This design was run with modified .lib files in place of the original ASAP7 PDK's. Gate delays, capacitances and power were changed (see the excerpt below), so these are not the results of the original ASAP7. The PDK's .lef, .gds and wire RC files are unchanged.

### config.mk
export PLATFORM = asap7
export DESIGN_NAME = cdc_hs_arbiter
export DESIGN_NICKNAME = d
export VERILOG_FILES = /design/src/rtl/cdc_hs_arbiter.sv
export SDC_FILE = /design/constraint.sdc
export NUM_CORES = 1
export LEC_CHECK = 0
export BUFFER_PORTS_ARGS = -buffer_cell BUFx2_ASAP7_75t_R
export CORE_MARGIN = 1
export CORE_UTILIZATION = 50
export CORNER = TC
export CTS_CLUSTER_SIZE = 28
export DETAILED_ROUTE_END_ITERATION = 6
export PLACE_DENSITY = 0.91
export SLEW_MARGIN = 15
export SYNTH_ARGS = -nofsm -noshare
export SYNTH_HDL_FRONTEND = slang
export SYNTH_SLANG_ARGS = --single-unit
export TC_NLDM_LIB_FILES = /design/modified/asap7sc7p5t_AO_RVT_TT_nldm_211120.lib /design/modified/asap7sc7p5t_INVBUF_RVT_TT_nldm_220122.lib /design/modified/asap7sc7p5t_OA_RVT_TT_nldm_211120.lib /design/modified/asap7sc7p5t_SIMPLE_RVT_TT_nldm_211120.lib /design/modified/asap7sc7p5t_SEQ_RVT_TT_nldm_220123.lib
### constraint.sdc
# times in ps, capacitances in fF
create_clock -name clk_m -period 530 [get_ports clk_m]
set_input_delay 53 -clock clk_m [delete_from_list [all_inputs] [get_ports clk_m]]
set_output_delay 53 -clock clk_m [all_outputs]
set_load 2 [all_outputs]
### src/rtl/cdc_hs_arbiter.sv
// cdc_hs_arbiter: round-robin arbiter sequencing one shared four-phase req/ack crossing
module cdc_hs_arbiter #(
  parameter int NREQ = 2,
  parameter int DW = 32,
  parameter int TMO_CYC = 255
) (
  input  logic             clk_m,
  input  logic             reset_m,
  input  logic [NREQ-1:0]  req_i,
  input  logic [NREQ*DW-1:0] data_i,
  output logic [NREQ-1:0]  done_o,
  output logic [NREQ-1:0]  err_o,
  output logic             xreq_o,
  output logic [DW-1:0]    xdata_o,
  input  logic             ack_sync_i,
  output logic             busy_o
);
  localparam int IW = (NREQ > 1) ? $clog2(NREQ) : 1;
  localparam logic [7:0] TMO_LAST = 8'(TMO_CYC - 1);
  typedef enum logic [2:0] {IDLE, WAIT_HI, WAIT_LO, DONE, ERR, DRAIN} state_t;
  state_t r_state;
  logic [IW-1:0] r_grant, r_last, w_idx;
  logic [7:0] r_cnt;
  logic [1:0] r_dcnt;
  logic [NREQ-1:0] r_done, r_err, w_gmask;
  logic [DW-1:0] r_xdata;
  logic r_xreq, r_busy, w_found, w_tmo;
  assign done_o = r_done;
  assign err_o = r_err;
  assign xreq_o = r_xreq;
  assign xdata_o = r_xdata;
  assign busy_o = r_busy;
  assign w_gmask = {{(NREQ-1){1'b0}}, 1'b1} << r_grant;
  assign w_tmo = (TMO_CYC != 0) && (r_cnt == TMO_LAST);
  // round-robin search upward from last+1; walking downward lets the nearest candidate win
  always_comb begin
    w_found = 1'b0;
    w_idx = '0;
    for (int i = NREQ; i >= 1; i--) begin
      if (req_i[IW'((int'(r_last) + i) % NREQ)]) begin
        w_found = 1'b1;
        w_idx = IW'((int'(r_last) + i) % NREQ);
      end
    end
  end
  // handshake sequencer with registered outputs; done/err pulses are set on entry to DONE/ERR
  always_ff @(posedge clk_m) begin
    if (reset_m) begin
      r_state <= IDLE;
      r_xreq <= 1'b0;
      r_xdata <= '0;
      r_done <= '0;
      r_err <= '0;
      r_busy <= 1'b0;
      r_cnt <= '0;
      r_dcnt <= '0;
      r_grant <= '0;
      r_last <= IW'(NREQ - 1);
    end else begin
      r_done <= '0;
      r_err <= '0;
      case (r_state)
        IDLE: if (w_found) begin
          r_grant <= w_idx;
          r_xdata <= data_i[w_idx*DW +: DW];
          r_xreq <= 1'b1;
          r_busy <= 1'b1;
          r_cnt <= '0;
          r_state <= WAIT_HI;
        end
        WAIT_HI: if (ack_sync_i) begin
          r_xreq <= 1'b0;
          r_cnt <= '0;
          r_state <= WAIT_LO;
        end else if (w_tmo) begin
          r_xreq <= 1'b0;
          r_err <= w_gmask;
          r_state <= ERR;
        end else r_cnt <= r_cnt + 8'd1;
        WAIT_LO: if (!ack_sync_i) begin
          r_done <= w_gmask;
          r_state <= DONE;
        end else if (w_tmo) begin
          r_err <= w_gmask;
          r_state <= ERR;
        end else r_cnt <= r_cnt + 8'd1;
        DONE: begin
          r_last <= r_grant;
          r_busy <= 1'b0;
          r_state <= IDLE;
        end
        ERR: begin
          r_last <= r_grant;
          r_dcnt <= '0;
          r_state <= DRAIN;
        end
        DRAIN: if (ack_sync_i) r_dcnt <= '0;
        else if (r_dcnt == 2'd3) begin
          r_busy <= 1'b0;
          r_state <= IDLE;
        end else r_dcnt <= r_dcnt + 2'd1;
        default: r_state <= IDLE;
      endcase
    end
  end
endmodule

### asap7_excerpts/config.mk
# Excerpt of asap7/config.mk
# A value set with ?= is a default, which the design's own settings replace.
export DONT_USE_CELLS          = *x1p*_ASAP7* *xp*_ASAP7*
export DONT_USE_CELLS          += SDF* ICG*
export PLACE_DENSITY ?= 0.60
export MIN_ROUTING_LAYER       ?= M2
export MIN_CLK_ROUTING_LAYER   ?= M4
export MAX_ROUTING_LAYER       ?= M7
### asap7_excerpts/tech.lef
# Excerpt of asap7/lef/asap7_tech_1x_201209.lef
LAYER M2
  TYPE ROUTING ;
  DIRECTION HORIZONTAL ;
  WIDTH 0.018 ;
  PITCH 0.045 0.036 ;
END M2
LAYER M3
  TYPE ROUTING ;
  DIRECTION VERTICAL ;
  PITCH 0.036 ;
  WIDTH 0.018 ;
END M3
LAYER M4
  TYPE ROUTING ;
  DIRECTION HORIZONTAL ;
  PITCH 0.048 ;
  WIDTH 0.024 ;
END M4
LAYER M5
  TYPE ROUTING ;
  DIRECTION VERTICAL ;
  PITCH 0.048 ;
  WIDTH 0.024 ;
END M5
LAYER M6
  TYPE ROUTING ;
  DIRECTION HORIZONTAL ;
  PITCH 0.064 ;
  WIDTH 0.032 ;
END M6
LAYER M7
  TYPE ROUTING ;
  DIRECTION VERTICAL ;
  PITCH 0.064 ;
  WIDTH 0.032 ;
  TYPE ROUTING ;
  DIRECTION VERTICAL ;
END M7
# Excerpt of asap7/lef/asap7sc7p5t_28_R_1x_220121a.lef
SITE asap7sc7p5t
  CLASS CORE ;
  SIZE 0.054 BY 0.270 ;
END asap7sc7p5t
### asap7_excerpts/setRC.tcl
# Excerpt of asap7/setRC.tcl
# kohm/um and fF/um, for estimates until the routed wires are extracted.
set_layer_rc -layer M2 -resistance 4.62311E-02 -capacitance 1.84542E-01
set_layer_rc -layer M3 -resistance 3.63251E-02 -capacitance 1.53955E-01
set_layer_rc -layer M4 -resistance 2.03083E-02 -capacitance 1.89434E-01
set_layer_rc -layer M5 -resistance 1.93005E-02 -capacitance 1.71593E-01
set_layer_rc -layer M6 -resistance 1.18619E-02 -capacitance 1.76146E-01
set_layer_rc -layer M7 -resistance 1.25311E-02 -capacitance 1.47030E-01
set_wire_rc -signal -resistance 3.23151E-02 -capacitance 1.73323E-01
set_wire_rc -clock -resistance 5.13971E-02 -capacitance 1.44549E-01
### asap7_excerpts/modified/cells.lib
/* modified .lib (not the original values) */
/* Excerpt of the modified library that the flow read. Cells: for some kinds of gate, the type with
   the most total area after synthesis of run 1. It also covers part of the worst setup path after
   layout of run 1. Delay tables are given for some arcs of that path, cut to the rows and columns
   near its slews and loads. Where several tables fit an arc's edges, the slowest sets its delay;
   tables that set no delay on this path are left out. The other tables are samples, cut to their
   first index points. All files have the units and conditions of the first. Other cells, attributes
   and tables are omitted. */
/* /design/modified/asap7sc7p5t_AO_RVT_TT_nldm_211120.lib (modified) */
library (asap7sc7p5t_AO_RVT_TT_nldm_211120) {
  delay_model : table_lookup;
  capacitive_load_unit (1,ff);
  leakage_power_unit : "1pW";
  time_unit : "1ps";
  voltage_unit : "1V";
  nom_voltage : 0.7;
  lu_table_template (delay_template_7x7_x1) {
    variable_1 : input_net_transition;
    variable_2 : total_output_net_capacitance;
  }
  cell (AO21x1_ASAP7_75t_R) {
    area : 0.08748;
    leakage_power () {
      value : 126.186;
    }
    pin (Y) {
      direction : output;
      function : "(A1 * A2) + (B)";
      timing () {
        related_pin : "A2";
        timing_sense : positive_unate;
        timing_type : combinational;
        cell_rise (delay_template_7x7_x1) {
          index_1 ("40, 80, 160");
          index_2 ("0.72, 1.44, 2.88");
          values ( \
            "17.6639, 20.0223, 24.3531", \
            "21.5514, 23.944, 28.2373", \
            "26.6432, 29.117, 33.4426" \
          );
        }
      }
    }
    pin (A1) {
      direction : input;
      capacitance : 0.822917;
    }
    pin (A2) {
      direction : input;
      capacitance : 0.84363;
    }
    pin (B) {
      direction : input;
      capacitance : 0.844691;
    }
  }
}
/* /design/modified/asap7sc7p5t_INVBUF_RVT_TT_nldm_220122.lib (modified) */
library (asap7sc7p5t_INVBUF_RVT_TT_nldm_211120) {
  lu_table_template (delay_template_7x7_x1) {
    variable_1 : input_net_transition;
    variable_2 : total_output_net_capacitance;
  }
  cell (BUFx2_ASAP7_75t_R) {
    area : 0.0729;
    leakage_power () {
      value : 159.618;
    }
    pin (Y) {
      direction : output;
      function : "A";
    }
    pin (A) {
      direction : input;
      capacitance : 0.646478;
    }
  }
  cell (BUFx3_ASAP7_75t_R) {
    area : 0.08748;
    pin (Y) {
      direction : output;
      function : "A";
      timing () {
        related_pin : "A";
        timing_sense : positive_unate;
        timing_type : combinational;
        cell_rise (delay_template_7x7_x1) {
          index_1 ("80, 160");
          index_2 ("11.52, 23.04, 46.08, 92.16");
          values ( \
            "37.9702, 50.2736, 74.6466, 123.469", \
            "45.8294, 58.0905, 82.5496, 131.575" \
          );
        }
      }
    }
    pin (A) {
      direction : input;
      capacitance : 0.761804;
    }
  }
  cell (INVx1_ASAP7_75t_R) {
    area : 0.04374;
    leakage_power () {
      value : 47.5777;
    }
    pin (Y) {
      direction : output;
      function : "!A";
      timing () {
        related_pin : "A";
        timing_sense : negative_unate;
        timing_type : combinational;
        cell_rise (delay_template_7x7_x1) {
          index_1 ("5, 10");
          index_2 ("0.72, 1.44");
          values ( \
            "5.52572, 7.873", \
            "6.95949, 9.29272" \
          );
        }
      }
    }
    pin (A) {
      direction : input;
      capacitance : 0.898896;
    }
  }
}
/* /design/modified/asap7sc7p5t_OA_RVT_TT_nldm_211120.lib (modified) */
library (asap7sc7p5t_OA_RVT_TT_nldm_211120) {
  lu_table_template (delay_template_7x7_x1) {
    variable_1 : input_net_transition;
    variable_2 : total_output_net_capacitance;
  }
  power_lut_template (power_template_7x7_x1) {
    variable_1 : input_transition_time;
    variable_2 : total_output_net_capacitance;
  }
  cell (OA211x2_ASAP7_75t_R) {
    area : 0.11664;
    leakage_power () {
      value : 98.2365;
    }
    pin (Y) {
      direction : output;
      function : "(A1 * B * C) + (A2 * B * C)";
      timing () {
        related_pin : "B";
        timing_sense : positive_unate;
        timing_type : combinational;
        when : "(A1 * !A2 * C)";
        cell_rise (delay_template_7x7_x1) {
          index_1 ("10, 20");
          index_2 ("1.44, 2.88, 5.76");
          values ( \
            "20.5565, 23.5802, 28.6335", \
            "22.3025, 25.3247, 30.3731" \
          );
        }
      }
      internal_power () {
        related_pin : "C";
        when : "(!A1 * A2 * B)";
        rise_power (power_template_7x7_x1) {
          index_1 ("5, 10, 20");
          index_2 ("1.44, 2.88, 5.76");
          values ( \
            "0.215292, 0.222364, 0.231399", \
            "0.213037, 0.220268, 0.229924", \
            "0.211431, 0.218108, 0.227183" \
          );
        }
      }
    }
    pin (A1) {
      direction : input;
      capacitance : 0.610115;
    }
    pin (A2) {
      direction : input;
      capacitance : 0.646135;
    }
    pin (B) {
      direction : input;
      capacitance : 0.492265;
    }
    pin (C) {
      direction : input;
      capacitance : 0.505567;
    }
  }
}
/* /design/modified/asap7sc7p5t_SIMPLE_RVT_TT_nldm_211120.lib (modified) */
library (asap7sc7p5t_SIMPLE_RVT_TT_nldm_211120) {
  lu_table_template (delay_template_7x7_x1) {
    variable_1 : input_net_transition;
    variable_2 : total_output_net_capacitance;
  }
  power_lut_template (power_template_7x7_x1) {
    variable_1 : input_transition_time;
    variable_2 : total_output_net_capacitance;
  }
  cell (AND3x1_ASAP7_75t_R) {
    area : 0.08748;
    leakage_power () {
      value : 116.882;
    }
    pin (Y) {
      direction : output;
      function : "(A * B * C)";
      timing () {
        related_pin : "A";
        timing_sense : positive_unate;
        timing_type : combinational;
        cell_rise (delay_template_7x7_x1) {
          index_1 ("5, 10, 20");
          index_2 ("0.72, 1.44");
          values ( \
            "18.8368, 22.0896", \
            "19.9511, 23.2447", \
            "22.416, 25.6148" \
          );
        }
      }
      internal_power () {
        related_pin : "C";
        rise_power (power_template_7x7_x1) {
          index_1 ("5, 10");
          index_2 ("0.72, 1.44");
          values ( \
            "0.0894193, 0.0933199", \
            "0.0864788, 0.0902007" \
          );
        }
      }
    }
    pin (A) {
      direction : input;
      capacitance : 0.707706;
    }
    pin (B) {
      direction : input;
      capacitance : 0.663618;
    }
    pin (C) {
      direction : input;
      capacitance : 0.662748;
    }
  }
  cell (NAND2x1_ASAP7_75t_R) {
    area : 0.08748;
    leakage_power () {
      value : 57.4784;
    }
    pin (Y) {
      direction : output;
      function : "(!A) + (!B)";
      timing () {
        related_pin : "A";
        timing_sense : negative_unate;
        timing_type : combinational;
        cell_rise (delay_template_7x7_x1) {
          index_1 ("80, 160, 320");
          index_2 ("5.76, 11.52");
          values ( \
            "46.6775, 65.3015", \
            "64.3906, 88.6584", \
            "89.232, 122.594" \
          );
        }
      }
    }
    pin (A) {
      direction : input;
      capacitance : 1.51498;
    }
    pin (B) {
      direction : input;
      capacitance : 1.51521;
    }
  }
  cell (NOR2x1_ASAP7_75t_R) {
    area : 0.08748;
    leakage_power () {
      value : 86.9866;
    }
    pin (Y) {
      direction : output;
      function : "(!A * !B)";
      timing () {
        related_pin : "A";
        timing_sense : negative_unate;
        timing_type : combinational;
        cell_rise (delay_template_7x7_x1) {
          index_1 ("5, 10, 20");
          index_2 ("0.72, 1.44, 2.88");
          values ( \
            "7.02708, 9.15136, 13.3362", \
            "8.16553, 10.3066, 14.5132", \
            "9.97305, 12.3555, 16.5847" \
          );
        }
      }
    }
    pin (A) {
      direction : input;
      capacitance : 1.52207;
    }
    pin (B) {
      direction : input;
      capacitance : 1.54611;
    }
  }
  cell (OR2x2_ASAP7_75t_R) {
    area : 0.08748;
    leakage_power () {
      value : 130.662;
    }
    pin (Y) {
      direction : output;
      function : "(A) + (B)";
      timing () {
        related_pin : "B";
        timing_sense : positive_unate;
        timing_type : combinational;
        cell_rise (delay_template_7x7_x1) {
          index_1 ("5, 10");
          index_2 ("1.44, 2.88, 5.76");
          values ( \
            "17.1677, 20.4288, 26.2712", \
            "18.7987, 22.1171, 27.9533" \
          );
        }
      }
    }
    pin (A) {
      direction : input;
      capacitance : 0.567523;
    }
    pin (B) {
      direction : input;
      capacitance : 0.583256;
    }
  }
  cell (XNOR2x2_ASAP7_75t_R) {
    area : 0.16038;
    leakage_power () {
      value : 139.557;
    }
    pin (Y) {
      direction : output;
      function : "(A * B) + (!A * !B)";
      timing () {
        related_pin : "A";
        timing_sense : positive_unate;
        timing_type : combinational;
        when : "B";
        cell_rise (delay_template_7x7_x1) {
          index_1 ("5, 10");
          index_2 ("1.44, 2.88");
          values ( \
            "14.7471, 17.2359", \
            "15.5247, 18.0131" \
          );
        }
      }
    }
    pin (A) {
      direction : input;
      capacitance : 1.13801;
    }
    pin (B) {
      direction : input;
      capacitance : 1.10021;
    }
  }
}
/* /design/modified/asap7sc7p5t_SEQ_RVT_TT_nldm_220123.lib (modified) */
library (asap7sc7p5t_SEQ_RVT_TT_nldm_220123) {
  lu_table_template (delay_template_7x7) {
    variable_1 : input_net_transition;
    variable_2 : total_output_net_capacitance;
  }
  power_lut_template (passive_power_template_7x1) {
    variable_1 : input_transition_time;
  }
  cell (DFFHQNx1_ASAP7_75t_R) {
    area : 0.2916;
    leakage_power () {
      value : 130.95;
    }
    pin (QN) {
      direction : output;
      function : "IQN";
      timing () {
        related_pin : "CLK";
        timing_sense : non_unate;
        timing_type : rising_edge;
        cell_fall (delay_template_7x7) {
          index_1 ("40, 80");
          index_2 ("23.04, 46.08");
          values ( \
            "99.9794, 153.138", \
            "105.475, 158.647" \
          );
        }
      }
    }
    pin (CLK) {
      direction : input;
      capacitance : 0.659883;
      internal_power () {
        when : "(!D * !QN)";
        fall_power (passive_power_template_7x1) {
          index_1 ("5, 10");
          values ( \
            "0.59679, 0.593221" \
          );
        }
      }
    }
    pin (D) {
      direction : input;
      capacitance : 0.776763;
    }
    ff (IQN,IQNN) {
      clocked_on : "CLK";
      next_state : "!D";
    }
  }
}
The following results are with the modified .lib, not the original.
Word-level counts from Yosys, hierarchy flattened --
Index checks and enable logic that the tools add are counted.
Word-level totals: bits in registers 53, output and inout port bits 38, logic and storage cells 79
Cells by class: add/subtract/negate cells 4, $lt $le $gt $ge 2, equality and inequality tests 13, shifts and indexed selects 2, muxes and demuxes 34, bitwise gates (word level) 1, reduce and logical (&&, ||, !) cells 13
Operators by type and width (count):
- indexed part select 64 x 7 -> 32 bit | 1
- two-way mux 8 bit | 4
- one-hot mux 8 bit (3 select lines) | 1
- two-way mux 3 bit | 6
- one-hot mux 3 bit (5 select lines) | 1
- two-way mux 1 bit | 13
- two-way mux 2 bit | 5
- AND reduction 3 bit | 3
- adder 8 x 1 -> 8 bit, second input constant | 1
- == test 8 bit, second input constant | 1
- inequality test 2 bit, second input constant | 4
- one-hot mux 2 bit (2 select lines) | 2
- == test 3 x 2 -> 1 bit, second input constant | 2
- == test 3 bit, second input constant | 2
- less-than comparator 1 x 3 -> 1 bit, second input constant | 2
- inequality test 3 bit, second input constant | 2
- nonzero test 3 bit | 2
- AND reduction 2 bit | 2
- AND reduction 4 bit | 1
- nonzero test 2 bit | 2
- == test 3 x 1 -> 1 bit, second input constant | 1
- logical NOT 3 bit | 1
- one-hot mux 1 bit (3 select lines) | 1
- OR reduction 3 bit | 1
- other kinds (7) | 8

Longest topological paths before layout --
Gate-level depths: netlist of run 1.
word-level depth 8, gate-level depth with buffers 6, depth with buffers taken out 5

Worst setup path after synthesis of run 1 --
Ideal clock, no wire load.
path type flip-flop to flip-flop, start register r_cnt[4], end register r_xreq, in the netlist xreq_o, library setup time 4.3 ps, arrival time 236.6 ps, slack 289.1 ps, cell stages (with the launch flop) 6, buffers on the path 0, cells stage by stage DFFHQNx1 -> OR4x1 -> OR5x1 -> AND5x1 -> OR4x1 -> OA211x2
Between the ends: word-level cells in the longest chain between the ends 3
RTL lines:
- start: declaration | RTL line 23 | logic [7:0] r_cnt;
- start signal: assignment | RTL line 79 | end else r_cnt <= r_cnt + 8'd1;
- start signal: assignment | RTL line 86 | end else r_cnt <= r_cnt + 8'd1;
- == test 8 bit | RTL line 34 | assign w_tmo = (TMO_CYC != 0) && (r_cnt == TMO_LAST);
- inequality test 3 bit (no line)
- AND reduction 3 bit (no line)
- end signal: assignment | RTL line 50 | r_xreq <= 1'b0;
- end signal: assignment | RTL line 66 | r_xreq <= 1'b1;
- end signal: assignment | RTL line 72 | r_xreq <= 1'b0;
- end: declaration | RTL line 27 | logic r_xreq, r_busy, w_found, w_tmo;
No other way between the ends. A chain may end at the register's enable or synchronous reset.

Worst setup path in the final report of run 1 --
start register r_last, end register r_xdata[30], in the netlist xdata_o[30]
Between the ends: word-level cells in the longest chain between the ends 4
RTL lines:
- start: declaration | RTL line 22 | logic [IW-1:0] r_grant, r_last, w_idx;
- start signal: assignment | RTL line 58 | r_last <= IW'(NREQ - 1);
- start signal: assignment | RTL line 88 | r_last <= r_grant;
- start signal: assignment | RTL line 93 | r_last <= r_grant;
- adder 1 bit | RTL line 42 | w_idx = IW'((int'(r_last) + i) % NREQ);
- two-way mux 1 bit | RTL line 40 | if (req_i[IW'((int'(r_last) + i) % NREQ)]) begin
- two-way mux 1 bit (*) | RTL line 40
- indexed part select 64 x 7 -> 32 bit (*) | RTL line 65 | r_xdata <= data_i[w_idx*DW +: DW];
- end signal: assignment | RTL line 65
- end: declaration | RTL line 26 | logic [DW-1:0] r_xdata;
Every way passes the cells marked *; elsewhere a longest branch is shown, timed or not.

The excerpt's cells in the synthesized netlist of run 1 --
Instances and area:
- DFFHQNx1 | count 53, area of all instances 15.455 um^2
- OA211x2 | count 39, area of all instances 4.549 um^2
- AND3x1 | count 45, area of all instances 3.937 um^2
- AO21x1 | count 39, area of all instances 3.412 um^2
- OR2x2 | count 32, area of all instances 2.799 um^2
- INVx1 | count 54, area of all instances 2.362 um^2
- BUFx2 | count 24, area of all instances 1.750 um^2
- XNOR2x2 | count 4, area of all instances 0.642 um^2
- NAND2x1 | count 7, area of all instances 0.612 um^2
- NOR2x1 | count 5, area of all instances 0.437 um^2
- other types (15) | count 37, area of all instances 4.082 um^2
- all cells | count 339, area of all instances 40.037 um^2

Cell delays on the worst setup path of the routed design of run 1 --
With extracted wires. A load is pins plus wire; the timer also models wire resistance, so a delay can differ from the table's value at that load.
Start of the path: path type flip-flop to flip-flop, clock arrival at the launching flip-flop 51.2 ps
Arcs:
- DFFHQNx1 | pins CLK->QN, edge in and out rise->fall, wire delay to the input 0.0 ps, input transition 48.2 ps, output load 30.01 fF, arc delay 112.9 ps
- NAND2x1 | pins A->Y, edge in and out fall->rise, wire delay to the input 1.0 ps, input transition 163.2 ps, output load 10.51 fF, arc delay 84.0 ps
- BUFx3 | pins A->Y, edge in and out rise->rise, wire delay to the input 2.5 ps, input transition 108.7 ps, output load 23.31 fF, arc delay 47.6 ps
- AO21x1 | pins A2->Y, edge in and out rise->rise, wire delay to the input 11.7 ps, input transition 73.4 ps, output load 0.78 fF, arc delay 21.1 ps
- OR2x2 | pins B->Y, edge in and out rise->rise, wire delay to the input 0.1 ps, input transition 9.0 ps, output load 0.60 fF, arc delay 16.5 ps
- OA211x2 | pins B->Y, edge in and out rise->rise, wire delay to the input 0.0 ps, input transition 13.0 ps, output load 0.97 fF, arc delay 20.1 ps
At the end point: arrival time 368.8 ps, required time 570.9 ps, slack 202.1 ps

The following results are with the modified .lib, not the original.
==> summary by stage, run 1 <==
Outcome
The run finished with clean final reports.

Setup path
The maximum fanout along the worst path is 34. The launch instance of the worst register-to-register path is r_last$_SDFFE_PP1P_. The worst setup path startpoint is r_last$_SDFFE_PP1P_. The data arrival time of the worst path is about 370 ps. STA classifies the critical path startpoint as a flop. The kind of critical path is reg2reg. For the worst setup path, the data required time is roughly 570 ps.

The capturing element type of the critical path is a flop.

Timing
Timing would allow up to a little over 3000 MHz. Setup repair after global routing left no endpoint under its margin. The number of max-slew violations in the final report is 0. The slew at the pin with the worst max-slew slack is ~250 ps. The count of final setup violators is 0.

The setup clock skew after layout is 6.27 ps. The total negative slack is 0 ps. The post-route clock period utilization is 61.9%. After layout, the minimum clock period comes to 328 ps. The number of hold violations in the final report came to 0.

The normalized max-slew margin is about a fifth.

Power
In this run the power density over the cells is 6390 nW/um^2. The part of the power in registers is around half. The sum of internal, switching and leakage power is just over 0.3 mW. The internal portion of the total power is ~0.21 mW. The relative contribution of the clock network to total power is between 20% and 30%.

The part of the total power dissipated in combinational logic is between 30 and 40%. The worst-case IR drop observed on VDD is 1.49 mV. The leakage power summed over all cells is 37.5 nW. Of the total power, the share spent switching nets is 33.2%. The power dissipated by switching net loads is slightly above 0.1 mW.

Floorplanning
The count of boundary I/O pins is about 110. The die width is 10.9 um. For this configuration, the core starts out at a cell density of a little over half. The height of the die is 10.9 um. The area of the core region is between 70 and 80 um^2. The floorplan die area is about 120 um^2. Row generation in the floorplan step produced 32 rows.

Clock tree
CTS saw 53 sinks. The buffer depth of the longest clock path is 2. The CTS tree is done.

The root buffer cell chosen for the clock tree is BUFx2_ASAP7_75t_R. The number of buffers inserted during clock tree synthesis is 5. The post-cts hold buffer count is 0. The post-CTS resize count is 0. Once the clock tree was built, the setup fixing pass inserted 0 buffers.

Clock latency on the worst-skew pair, taken at its later pin, is between 50 and 60 ps. The number of H-tree branching levels is 2. The CTS clock-pin slew for the worst setup and hold paths is approximately 48 ps.

Global routing
The largest net degree at the start of global routing is 46. The sum of overflow across all layers after global routing is 0. The overall fraction of global-route tracks in use is 8.61%. The via count of the first global-routing pass is 3,294. The first global-routing pass estimated 1390 um of wire.

Drt
The first TritonRoute pass finished after 6 iterations. Detailed routing inserted a total of 3,347 vias. The DRC violation total after the first TritonRoute iteration is 76. The final routed wire length divided by cell count is 1.71 um.

The via count normalized by instance count is between 6 and 7. The routed design has 845 um of wire. The number of DRC violations after detailed routing is 0. In this run the remaining antenna-violating nets after routing total 0.

Cells and area
The count of filler cells inserted in the layout is 426. The layout cell share with drive strength beyond 1 is between 40 and 50%. The multi-input gate area in the final layout is between 20 and 25 um^2.

The most frequent standard cell in the layout excluding fill and tap cells is BUFx2_ASAP7_75t_R. Leaving out fill and tap cells, the most frequent cells in the layout are BUFx2_ASAP7_75t_R, INVx1_ASAP7_75t_R, DFFHQNx1_ASAP7_75t_R, AND3x1_ASAP7_75t_R. Compared with the post-synthesis result, the final layout area differs by 21.3%.

The net count of the finished layout is around 500. The total inserted antenna cells is 0. Registers take around 15 um^2.

Yosys
The post-synthesis cell count is between 300 and 400. The share of synthesized area occupied by flip-flops and latches is 38.6%. The synthesized netlist contains 25 unique library cells. The number of synthesized register bits is 53. The cell area after synthesis is around 40 um^2. The count of synthesis-stage warnings from yosys is 1. The post-synthesis average cell area is roughly 0.12 um^2. The post-synthesis net count is around 410.

Run
Max-cap violations in this run came to 0.

Place
The total half-perimeter wirelength after legalization and detailed placement is 616 um. Port buffering added between 100 and 150 buffers. The weighted congestion reported at the end of routability-driven placement is 0.520.

Worst hold path
The min-delay analysis places its worst path in the category in2reg. In this run the most critical hold path is launched from reset_m.
-- layer usage --
layer  global-route usage [%]  wire, um  vias to the layer above
M7                          0         0                        -
M6                          0         0                        0
M5                       4.97        74                        0
M4                       2.69        85                       71
M3                       16.6       381                      224
M2                       18.0       303                     1724
M1                          -         -                     1328
-- kinds of logic after synthesis --
kind of cell,after synthesis,synth area share [%]
buffers and inverters,78,10.3
AO/OA/AOI/OAI,90,24.0
XOR/XNOR,4,1.60
AND/OR/NAND/NOR,114,25.5
flip-flops,53,38.6
-- final cells by class --
class | count | area share, %
Multi-Input combinational cell | 208 | 42.2
Sequential cell | 53 | 31.8
Timing Repair Buffer | 106 | 15.9
Inverter | 54 | 4.86
Tap cell | 64 | 3.84
Clock buffer | 7 | 1.20
Clock inverter | 1 | 0.150
-- path summary, 6_finish.rpt --
path	to	slack, ps	cells after the start
worst max-delay path	xdata_o[30]$_SDFFE_PP0P_	202	5
worst min-delay path	r_grant$_SDFFE_PP0P_	12	2
worst max register to register	xdata_o[30]$_SDFFE_PP0P_	202	5
worst min register to register	busy_o$_SDFFE_PP0P_	45	1
-- metrics by stage --
stage	util, %	setup slack [ps]	hold slack, ps	cells	cell area, um^2
floorplan	-	289	43.2	339	40.0
global placement	62.2	219	45.3	485	47.9
detailed placement	62.2	213	45.4	485	47.9
CTS	63.1	209	12.5	493	48.6
global route	63.1	194	10.3	493	48.6
finish	63.1	202	12.4	493	48.6
-- critical path: stages (launching register included) --
cell	delay [ps]
DFFHQNx1_ASAP7_75t_R	113
NAND2x1_ASAP7_75t_R	84
BUFx3_ASAP7_75t_R	48
AO21x1_ASAP7_75t_R	21
OR2x2_ASAP7_75t_R	17
OA211x2_ASAP7_75t_R	20
-- cells in the mapped netlist --
master                number  area, um^2
DFFHQNx1_ASAP7_75t_R      53        15.5
AND4x1_ASAP7_75t_R         2       0.204
NAND3x1_ASAP7_75t_R        1       0.160
AO21x1_ASAP7_75t_R        39        3.41
NOR2x1_ASAP7_75t_R         5       0.437
AND5x1_ASAP7_75t_R         2       0.233
NAND2x1_ASAP7_75t_R        7       0.612
AOI221x1_ASAP7_75t_R       1       0.204
OA21x2_ASAP7_75t_R         3       0.306
XNOR2x2_ASAP7_75t_R        4       0.642
AO221x1_ASAP7_75t_R        2       0.292
OAI21x1_ASAP7_75t_R        2       0.233
OR3x1_ASAP7_75t_R          5       0.437
AND2x2_ASAP7_75t_R        10       0.875
OR5x1_ASAP7_75t_R          1       0.117
AO33x2_ASAP7_75t_R         1       0.146
AO22x1_ASAP7_75t_R         1       0.131
OR2x2_ASAP7_75t_R         32        2.80
OA31x2_ASAP7_75t_R         1       0.219
AOI21x1_ASAP7_75t_R        1       0.117
INVx1_ASAP7_75t_R         54        2.36
OA211x2_ASAP7_75t_R       39        4.55
BUFx2_ASAP7_75t_R         24        1.75
OR4x1_ASAP7_75t_R          4       0.408
AND3x1_ASAP7_75t_R        45        3.94
-- power by group through the flow --
stage	clock network [mW]	logic, mW	registers (mW)
6_report	0.0654	0.0945	0.150
5_1_grt	0.0691	0.0991	0.151
4_1_cts	0.0657	0.0951	0.150
3_5_place_dp	0	0.0947	0.156
3_3_place_gp	0	0.0939	0.156
2_1_floorplan	0	0.0740	0.152
-- sequential cells by signal, summed over array words and instances, names as in the netlist --
signal,flops
busy_o,1
done_o,2
err_o,2
r_cnt,8
r_dcnt,2
r_grant,1
r_last,1
r_state,3
xdata_o,32
xreq_o,1
Note: power is estimated with default switching activity, not from simulation.
==> run 2, diff against run 1 <==
--- a/config.mk
+++ b/config.mk
@@ -5,13 +5,14 @@
 export SDC_FILE = /design/constraint.sdc
 export NUM_CORES = 1
 export LEC_CHECK = 0
+export ABC_AREA = 1
 export BUFFER_PORTS_ARGS = -buffer_cell BUFx2_ASAP7_75t_R
 export CORE_MARGIN = 1
 export CORE_UTILIZATION = 50
 export CORNER = TC
 export CTS_CLUSTER_SIZE = 28
 export DETAILED_ROUTE_END_ITERATION = 6
-export PLACE_DENSITY = 0.91
+export PLACE_DENSITY = 0.9
 export SLEW_MARGIN = 15
 export SYNTH_ARGS = -nofsm -noshare
 export SYNTH_HDL_FRONTEND = slang
==> constraint.sdc (replaced) <==
# times in ps, capacitances in fF
create_clock -name clk_m -period 342 [get_ports clk_m]
set_input_delay 34.2 -clock clk_m [delete_from_list [all_inputs] [get_ports clk_m]]
set_output_delay 34.2 -clock clk_m [all_outputs]
set_load 2 [all_outputs]
The following results are with the modified .lib, not the original.
==> summary by stage, run 2 <==
Outcome
The flow ran to the end, and the final reports show no timing, DRC or antenna violations.

Timing
The setup clock skew after layout is a little under 7 ps. The number of hold violations in the final report is 0. In this run the tightest slew margin relative to its limit is approximately 61%. Setup repair after global routing left no endpoint under its margin.

The clock period minus worst slack is around 240 ps. The slew at the pin with the worst max-slew slack is around 130 ps. The count of final setup violators is 0. The number of max-slew violations in the final report is 0. The final critical path takes up between 70 and 80% of the cycle.

For this run, the top clock speed supported by timing is 4130 MHz. After routing, the total negative slack on setup checks comes to 0 ps.

Floorplanning
Once the floorplan was initialized, standard cells occupied between 50 and 60% of the core. The area of the core region is ~86 um^2. The die width is about 11 um. During I/O placement, the number of pins put on the boundary was about 110. The floorplan die area is between 100 and 150 um^2.

The total number of placement rows is 34. The height of the die is approximately 11 um.

Global routing
Global routing used 8.70% of the available tracks across all layers. The via count of the first global-routing pass is 3,340. The largest net degree at the start of global routing is 36. The sum of overflow across all layers after global routing is 0. The first global-routing pass estimated between 1000 and 1500 um of wire.

Clock tree
The setup fix buffers added after clock tree synthesis is 0. The insertion delay to the later sink of the worst-skew pair is between 50 and 60 ps. The tree built by TritonCTS fans out to 53 sinks. In this run the clock root is driven by a BUFx2_ASAP7_75t_R. The CTS clock-pin slew for the worst setup and hold paths is slightly above 50 ps.

The longest clock path from root to sink contains 2 buffers. The post-CTS resize count is 0. The CTS tree is done. TritonCTS created 5 clock buffers. The number of H-tree branching levels is 2. The post-cts hold buffer count is 0.

Power
In this run the power spent charging and discharging nets is around 0.15 mW. The internal power of the cells totals around 0.29 mW. The power density normalized to cell area is ~8300 nW/um^2.

The part of the total power dissipated in combinational logic is roughly 27%. Across the VDD grid, the largest voltage drop is between 2 and 3 mV. The fraction of power spent switching nets is between 30% and 40%.

The leakage power summed over all cells is 39.2 nW. The part of the power in registers is around half. The relative contribution of the clock network to total power is 23.6%.

Cells and area
The layout overhead on the synthesized area is 18.5%. The total inserted antenna cells is 0. The layout cell share with drive strength beyond 1 is between 40% and 50%. The multi-input gate area in the final layout is approximately 24 um^2. The most frequent standard cell in the layout excluding fill and tap cells is BUFx2_ASAP7_75t_R. Once layout is complete, the cells apart from fillers number 529. Fill cells in the final layout number ~490. The top cell types in the final layout, fill and taps aside, are BUFx2_ASAP7_75t_R, OA21x2_ASAP7_75t_R, INVx1_ASAP7_75t_R, DFFHQNx1_ASAP7_75t_R, AO21x1_ASAP7_75t_R.

The register with the most flip-flops in the layout has 32 of them. The net count of the finished layout is around 530. Across the whole layout, storage elements account for around 15 um^2.

Setup path
The launch instance of the worst register-to-register path is r_state[1]$_SDFFE_PP0P_. The worst-case reg-to-reg path depth is 6. The endpoint of the lowest-slack register-to-register path is r_cnt[2]$_SDFFE_PP0P_. The capturing element type of the critical path is a flop.

The critical path is of the reg2reg type. The endpoint required time on the critical path is approximately 390 ps. The data arrival time of the worst path is about 290 ps. The maximum fanout along the worst path is 15. The startpoint type of the worst setup path is a flop. Across all register-to-register paths, the minimum setup slack is 100 ps.

Yosys
The cell with the most instances after synthesis is OA21x2_ASAP7_75t_R. For this run, the number of Yosys warnings is 1. The cell type with the largest total area after synthesis is DFFHQNx1_ASAP7_75t_R. The post-synthesis average cell area is 0.118 um^2. The commonest cells after synthesis are OA21x2_ASAP7_75t_R, DFFHQNx1_ASAP7_75t_R, INVx1_ASAP7_75t_R. The top cell type by area accounts for 35.0% of the synthesized area.

The post-synthesis cell count is between 300 and 400. Synthesis inferred 53 register bits. The cell area that synthesis handed to floorplanning was around 44 um^2. The post-synthesis net count is roughly 440. For this run, asynchronously set or reset flops after synthesis account for 0%. Sequential elements use 35.0% of the synthesized area. Sorting the synthesized cells by area gives the leading types as DFFHQNx1_ASAP7_75t_R, OA21x2_ASAP7_75t_R, AO21x1_ASAP7_75t_R. The post-synthesis cell type count is 26. The prevailing post-synth register cell is DFFHQNx1_ASAP7_75t_R.

Drt
The final routed wire length divided by cell count is between 1.5 and 2 um. In the routed layout, each cell is associated on average with a via count of 6.48. For this block, the routed nets add up to slightly above 900 um of wire.

The number of DRC violations after detailed routing is 0. The first detailed-routing pass took 2 iterations. The M2 wire length is roughly 340 um. The count of nets left with antenna violations once routing finished came out at 0.

Summed over all nets, wire length on M4 after detailed routing comes to roughly 97 um. The routed wire length on M3 is around 430 um. The total vias in the final route is between 3,000 and 4,000. The first routing iteration left 102 violations.

Place
The HPWL after detailed placement is about 690 um. Routability-driven placement finished with a final weighted congestion of 0.526. In this run, placement finished with an instance count of between 500 and 600.

Port buffering added 105 buffers.

Worst hold path
The hold-critical path depth is 3. The type of the worst min-delay path is in2reg. The startpoint identified for the worst hold timing path is data_i[9].

The hold-critical path endpoint is xdata_o[9]$_SDFFE_PP0P_.

Run
Max-cap violations in this run came to 0.
## run 2: changes by cell type after synthesis, moves of 6 or more
cell / delta
NOR2x1_ASAP7_75t_R: +10
OA21x2_ASAP7_75t_R: +65
OA211x2_ASAP7_75t_R: -38
OR2x2_ASAP7_75t_R: -29
AOI21x1_ASAP7_75t_R: +13
NAND3x1_ASAP7_75t_R: +9
BUFx3_ASAP7_75t_R: +6
## run 2: per-layer routing
| metal | part of all wire, % | global-route usage (%) |
|---|---|---|
| M2 | 37 | 19.6 |
| M3 | 47 | 17.5 |
| M4 | 11 | 2.43 |
| M5 | 5.1 | 2.75 |
| M6 | 0 | 0 |
| M7 | 0 | 0 |
## run 2: layout make-up
type | instances | area share, %
Timing Repair Buffer | 109 | 15.4
Clock buffer | 6 | 0.893
Multi-Input combinational cell | 233 | 45.0
Inverter | 58 | 4.99
Tap cell | 68 | 3.79
Clock inverter | 2 | 0.335
Sequential cell | 53 | 29.6
## run 2: worst max path at each step
stage | from | endpoint
after CTS | r_state[1]$_SDFFE_PP0P_ | r_cnt[2]$_SDFFE_PP0P_
after global routing | r_state[1]$_SDFFE_PP0P_ | r_cnt[3]$_SDFFE_PP0P_
final | r_state[1]$_SDFFE_PP0P_ | r_cnt[2]$_SDFFE_PP0P_
after detailed placement | req_i[0] | xreq_o$_SDFFE_PP0P_
after floorplan | r_state[2]$_SDFFE_PP0P_ | r_dcnt[0]$_SDFFE_PP0P_
after global placement | req_i[0] | xreq_o$_SDFFE_PP0P_
## run 2: logic make-up (layout without fill, tap and decap cells)
logic type                Yosys count  after routing  synth area share, %
AOI/OAI and AO/OA                 133            133                 30.3
and+or+nand+nor                    95             95                 21.1
DFF                                53             53                 35.0
xor gates and xnor gates            5              5                 1.82
buffers and inverters              88            175                 11.7
## run 2: power by group through the flow
stage / Clock (mW) / Combinational [mW] / Sequential, mW
floorplan: 0 / 0.0928 / 0.219
global placement: 0 / 0.117 / 0.221
detailed placement: 0 / 0.119 / 0.222
CTS: 0.103 / 0.119 / 0.213
global route: 0.109 / 0.123 / 0.214
finish: 0.102 / 0.119 / 0.213
## run 2: worst max-delay path, cell delays in order, from the launching register on
cell,delay [ps]
DFFHQNx1_ASAP7_75t_R,72
INVx2_ASAP7_75t_R,15
AND4x2_ASAP7_75t_R,44
NOR2x2_ASAP7_75t_R,39
INVx1_ASAP7_75t_R,35
NAND2x1_ASAP7_75t_R,15
AOI21x1_ASAP7_75t_R,10
## run 2: per-stage QoR
step | cell area, um^2 | power [mW] | worst slack [ps] | hold WS (ps) | util (%)
5_1_grt | 52.3 | 0.446 | 93.1 | 2.37 | 60.9
3_5_place_dp | 51.6 | 0.340 | 91.2 | 46.2 | 60.2
4_1_cts | 52.3 | 0.435 | 102 | 5.71 | 60.9
2_1_floorplan | 44.1 | 0.312 | 154 | 43.9 | -
6_report | 52.3 | 0.434 | 100 | 5.82 | 60.9
3_3_place_gp | 51.6 | 0.339 | 92.7 | 45.7 | 60.2
==> run 3, diff against run 2 <==
--- a/config.mk
+++ b/config.mk
@@ -8,7 +8,7 @@
 export ABC_AREA = 1
 export BUFFER_PORTS_ARGS = -buffer_cell BUFx2_ASAP7_75t_R
 export CORE_MARGIN = 1
-export CORE_UTILIZATION = 50
+export CORE_UTILIZATION = 48
 export CORNER = TC
 export CTS_CLUSTER_SIZE = 28
 export DETAILED_ROUTE_END_ITERATION = 6
==> constraint.sdc (replaced) <==
# times in ps, capacitances in fF
create_clock -name clk_m -period 210 [get_ports clk_m]
set_input_delay 21 -clock clk_m [delete_from_list [all_inputs] [get_ports clk_m]]
set_output_delay 21 -clock clk_m [all_outputs]
set_load 2 [all_outputs]
The following results are with the modified .lib, not the original.
==> summary by stage, run 3 (synthesis results as in run 2) <==
Setup path
The largest stage delay on the critical path is between 60 and 70 ps. The signal on the critical path passes through INVx2 -> AND4x2 -> NOR2x2 -> INVx1 -> NAND2x1 -> AOI21x1. The number of buffers and inverters on the critical path is 2.

For flop-to-flop paths, the worst setup slack is between 9 and 10 ps. The startpoint type of the worst setup path is a flop. Broken down by cell family, the worst path's largest delay share belongs to simple AND/OR/NAND/NOR gates. The launch instance of the worst register-to-register path is r_state[1]$_SDFFE_PP0P_. STA classifies the critical path endpoint as a flop. In this run the worst path has a maximum fanout of 11.

The endpoint required time on the critical path is 251 ps. Data arrives at the worst endpoint at around 240 ps. The worst-case reg-to-reg path depth is 6.

The critical-path cell with the highest stage delay is DFFHQNx2_ASAP7_75t_R. The endpoint of the lowest-slack register-to-register path is r_cnt[2]$_SDFFE_PP0P_. The critical path starts at r_state[1]$_SDFFE_PP0P_. The kind of critical path is reg2reg.

Power
The sum of internal, switching and leakage power is 0.716 mW. In this run the static leakage power is between 40 and 50 nW. The worst vdd rail ir drop is between 5 and 6 mV.

Power spread over the standard cell area amounts to between 10,000 and 15,000 nW/um^2.

Worst hold path
The hold-critical path depth is 3. The startpoint identified for the worst hold timing path is reset_m. In this run the worst hold path is classified as in2reg. The path with the worst hold slack has its endpoint at r_cnt[3]$_SDFFE_PP0P_.

Cells and area
The library cell used most frequently in the layout, excluding fill and tap cells, is BUFx2_ASAP7_75t_R. The multi-input gate area in the final layout is approximately 24 um^2. The layout overhead on the synthesized area is 26.5%. In the final layout, flip-flops and latches occupy between 15 and 20 um^2. The net count of the finished layout is roughly 570. After routing the design area is between 50 and 60 um^2.

Of the cells placed in the final design, the portion with a size suffix greater than 1 is ~50%. The total inserted antenna cells is 0. After filler insertion, the fill cell instance count of the layout stands at around 430. The number of flip-flops under the largest register name is 32. Leaving out fill and tap cells, the most frequent cells in the layout are BUFx2_ASAP7_75t_R, OA21x2_ASAP7_75t_R, INVx1_ASAP7_75t_R, DFFHQNx1_ASAP7_75t_R, AO21x1_ASAP7_75t_R.

Global routing
The overall fraction of global-route tracks in use is about 9.1%. The sum of overflow across all layers after global routing is 0. Entering global routing, the biggest net connects 40 pins.

The first global-routing pass estimated approximately 1600 um of wire. The via count of the first global-routing pass was ~3,700.

Drt
The total vias in the final route is ~3,700. For this block, wires on M2 add up to 349 um. The final wirelength is 989 um. The number of detailed-route iterations in the first pass is 4. The final routed wire length divided by cell count is between 1.5 and 2 um. The first routing iteration left between 70 and 80 violations. The top metal layer carrying routed signals is M5. The routed design uses just under 100 um of M4 wire. The detail route stage leaves a number of antenna-violating nets equal to 0. For this run, design rule violations remaining after detail routing come to 0.

The routed wire length on M3 is 475 um. In the routed layout, each cell is associated on average with a via count of 6.48.

Timing
Setup repair after global routing left no endpoint under its margin. Headroom to the max-slew limit came out at 79.5%. On the final layout, the worst clock skew is 6.36 ps. In the post-route analysis, the smallest setup slack over all paths is 9.37 ps. The worst path uses approximately 96% of the clock period. The clock period minus worst slack is roughly 200 ps. The maximum operating frequency is between 4000 and 5000 MHz.

The count of final setup violators is 0. The number of max-slew violations in the final report is 0. For the pin with the worst max-slew slack, the measured transition is ~66 ps.

The number of hold violations in the final report came to 0. Setup total negative slack on the finished layout was measured at 0 ps.

Place
Summing all placed instances gives a cell area of 52.9 um^2. The weighted congestion reported at the end of routability-driven placement is 0.532. The post-place setup slack is about 12 ps.

The port buffer count is 105. The total half-perimeter wirelength after legalization and detailed placement is 723 um.

Floorplanning
Measured along the x axis, the die boundary spans around 12 um. The area of the core region is 90.3 um^2. The die covers about 130 um^2.

The total number of placement rows is 35. between 100 and 150 I/O pins were placed. The height of the die is ~12 um. The initial utilization of the core area, before any placement, comes to 48.8%.

Outcome
The flow ran to the end, and the final reports show no timing, DRC or antenna violations.

Clock tree
The CTS tree is done. The number of H-tree branching levels is 2. The number of clock buffers added by TritonCTS is 5.

The number of setup buffers added after CTS is 0. The later pin in the worst-skew pair is clocked with a latency of roughly 52 ps. The CTS clock-pin slew for the worst setup and hold paths is around 50 ps.

The buffer depth of the longest clock path is 2. In this run the clock root is driven by a BUFx2_ASAP7_75t_R. Clock tree synthesis found a total of 53 sinks.

Run
The tool flagged a number of max-cap violations equal to 0.
run 3: tightest hold or removal path: cells and delay by family:
kind                   cells  cell delay [ps]
AO/OA/AOI/OAI              1               10
buffers and inverters      2               38
run 3: worst max path at each step:
| stage | slack, ps | endpoint | cells past startpoint |
|---|---|---|---|
| 2_1_floorplan | 22 | r_dcnt[0]$_SDFFE_PP0P_ | 5 |
| 3_3_place_gp | 16 | r_cnt[1]$_SDFFE_PP0P_ | 6 |
| 3_5_place_dp | 12 | r_cnt[2]$_SDFFE_PP0P_ | 6 |
| 4_1_cts | 7 | r_cnt[2]$_SDFFE_PP0P_ | 6 |
| 5_1_grt | 3 | r_cnt[2]$_SDFFE_PP0P_ | 6 |
| 6_report | 9 | r_cnt[2]$_SDFFE_PP0P_ | 6 |
run 3: area by class of cell:
cell class / count / share of cell area (%)
clock inverters: 3 / 0.366
multi-input cells: 233 / 42.1
well taps: 70 / 3.66
inverters: 58 / 4.68
flip-flops and latches: 53 / 27.7
repair buffers: 153 / 20.8
clock buffers: 5 / 0.653
run 3: power breakdown:
| group | total [mW] | internal [mW] | switching [mW] |
|---|---|---|---|
| Clock | 0.157 | 0.0323 | 0.125 |
| Sequential | 0.346 | 0.335 | 0.0110 |
| Combinational | 0.213 | 0.105 | 0.109 |
run 3: stage by stage:
step,instances,utilization [%],hold slack (ps)
floorplan,374,-,42.1
global placement,535,58.6,47.0
detailed placement,535,58.6,46.2
CTS,575,61.8,1.64
global route,575,61.8,1.69
finish,575,61.8,2.07
run 3: per-layer routing:
layer | GRT usage (%) | up-vias
M4 | 2.17 | 80
M1 | - | 1488
M6 | 0 | 0
M7 | 0 | -
M5 | 3.76 | 0
M3 | 18.5 | 255
M2 | 20.1 | 1902
run 3: repair_timing:
item | CTS | global route
endpoints found under the hold margin | 32 | 0
hold buffers | 32 | 0
resized for setup | 0 | 1
setup endpoints to repair | 0 | 1
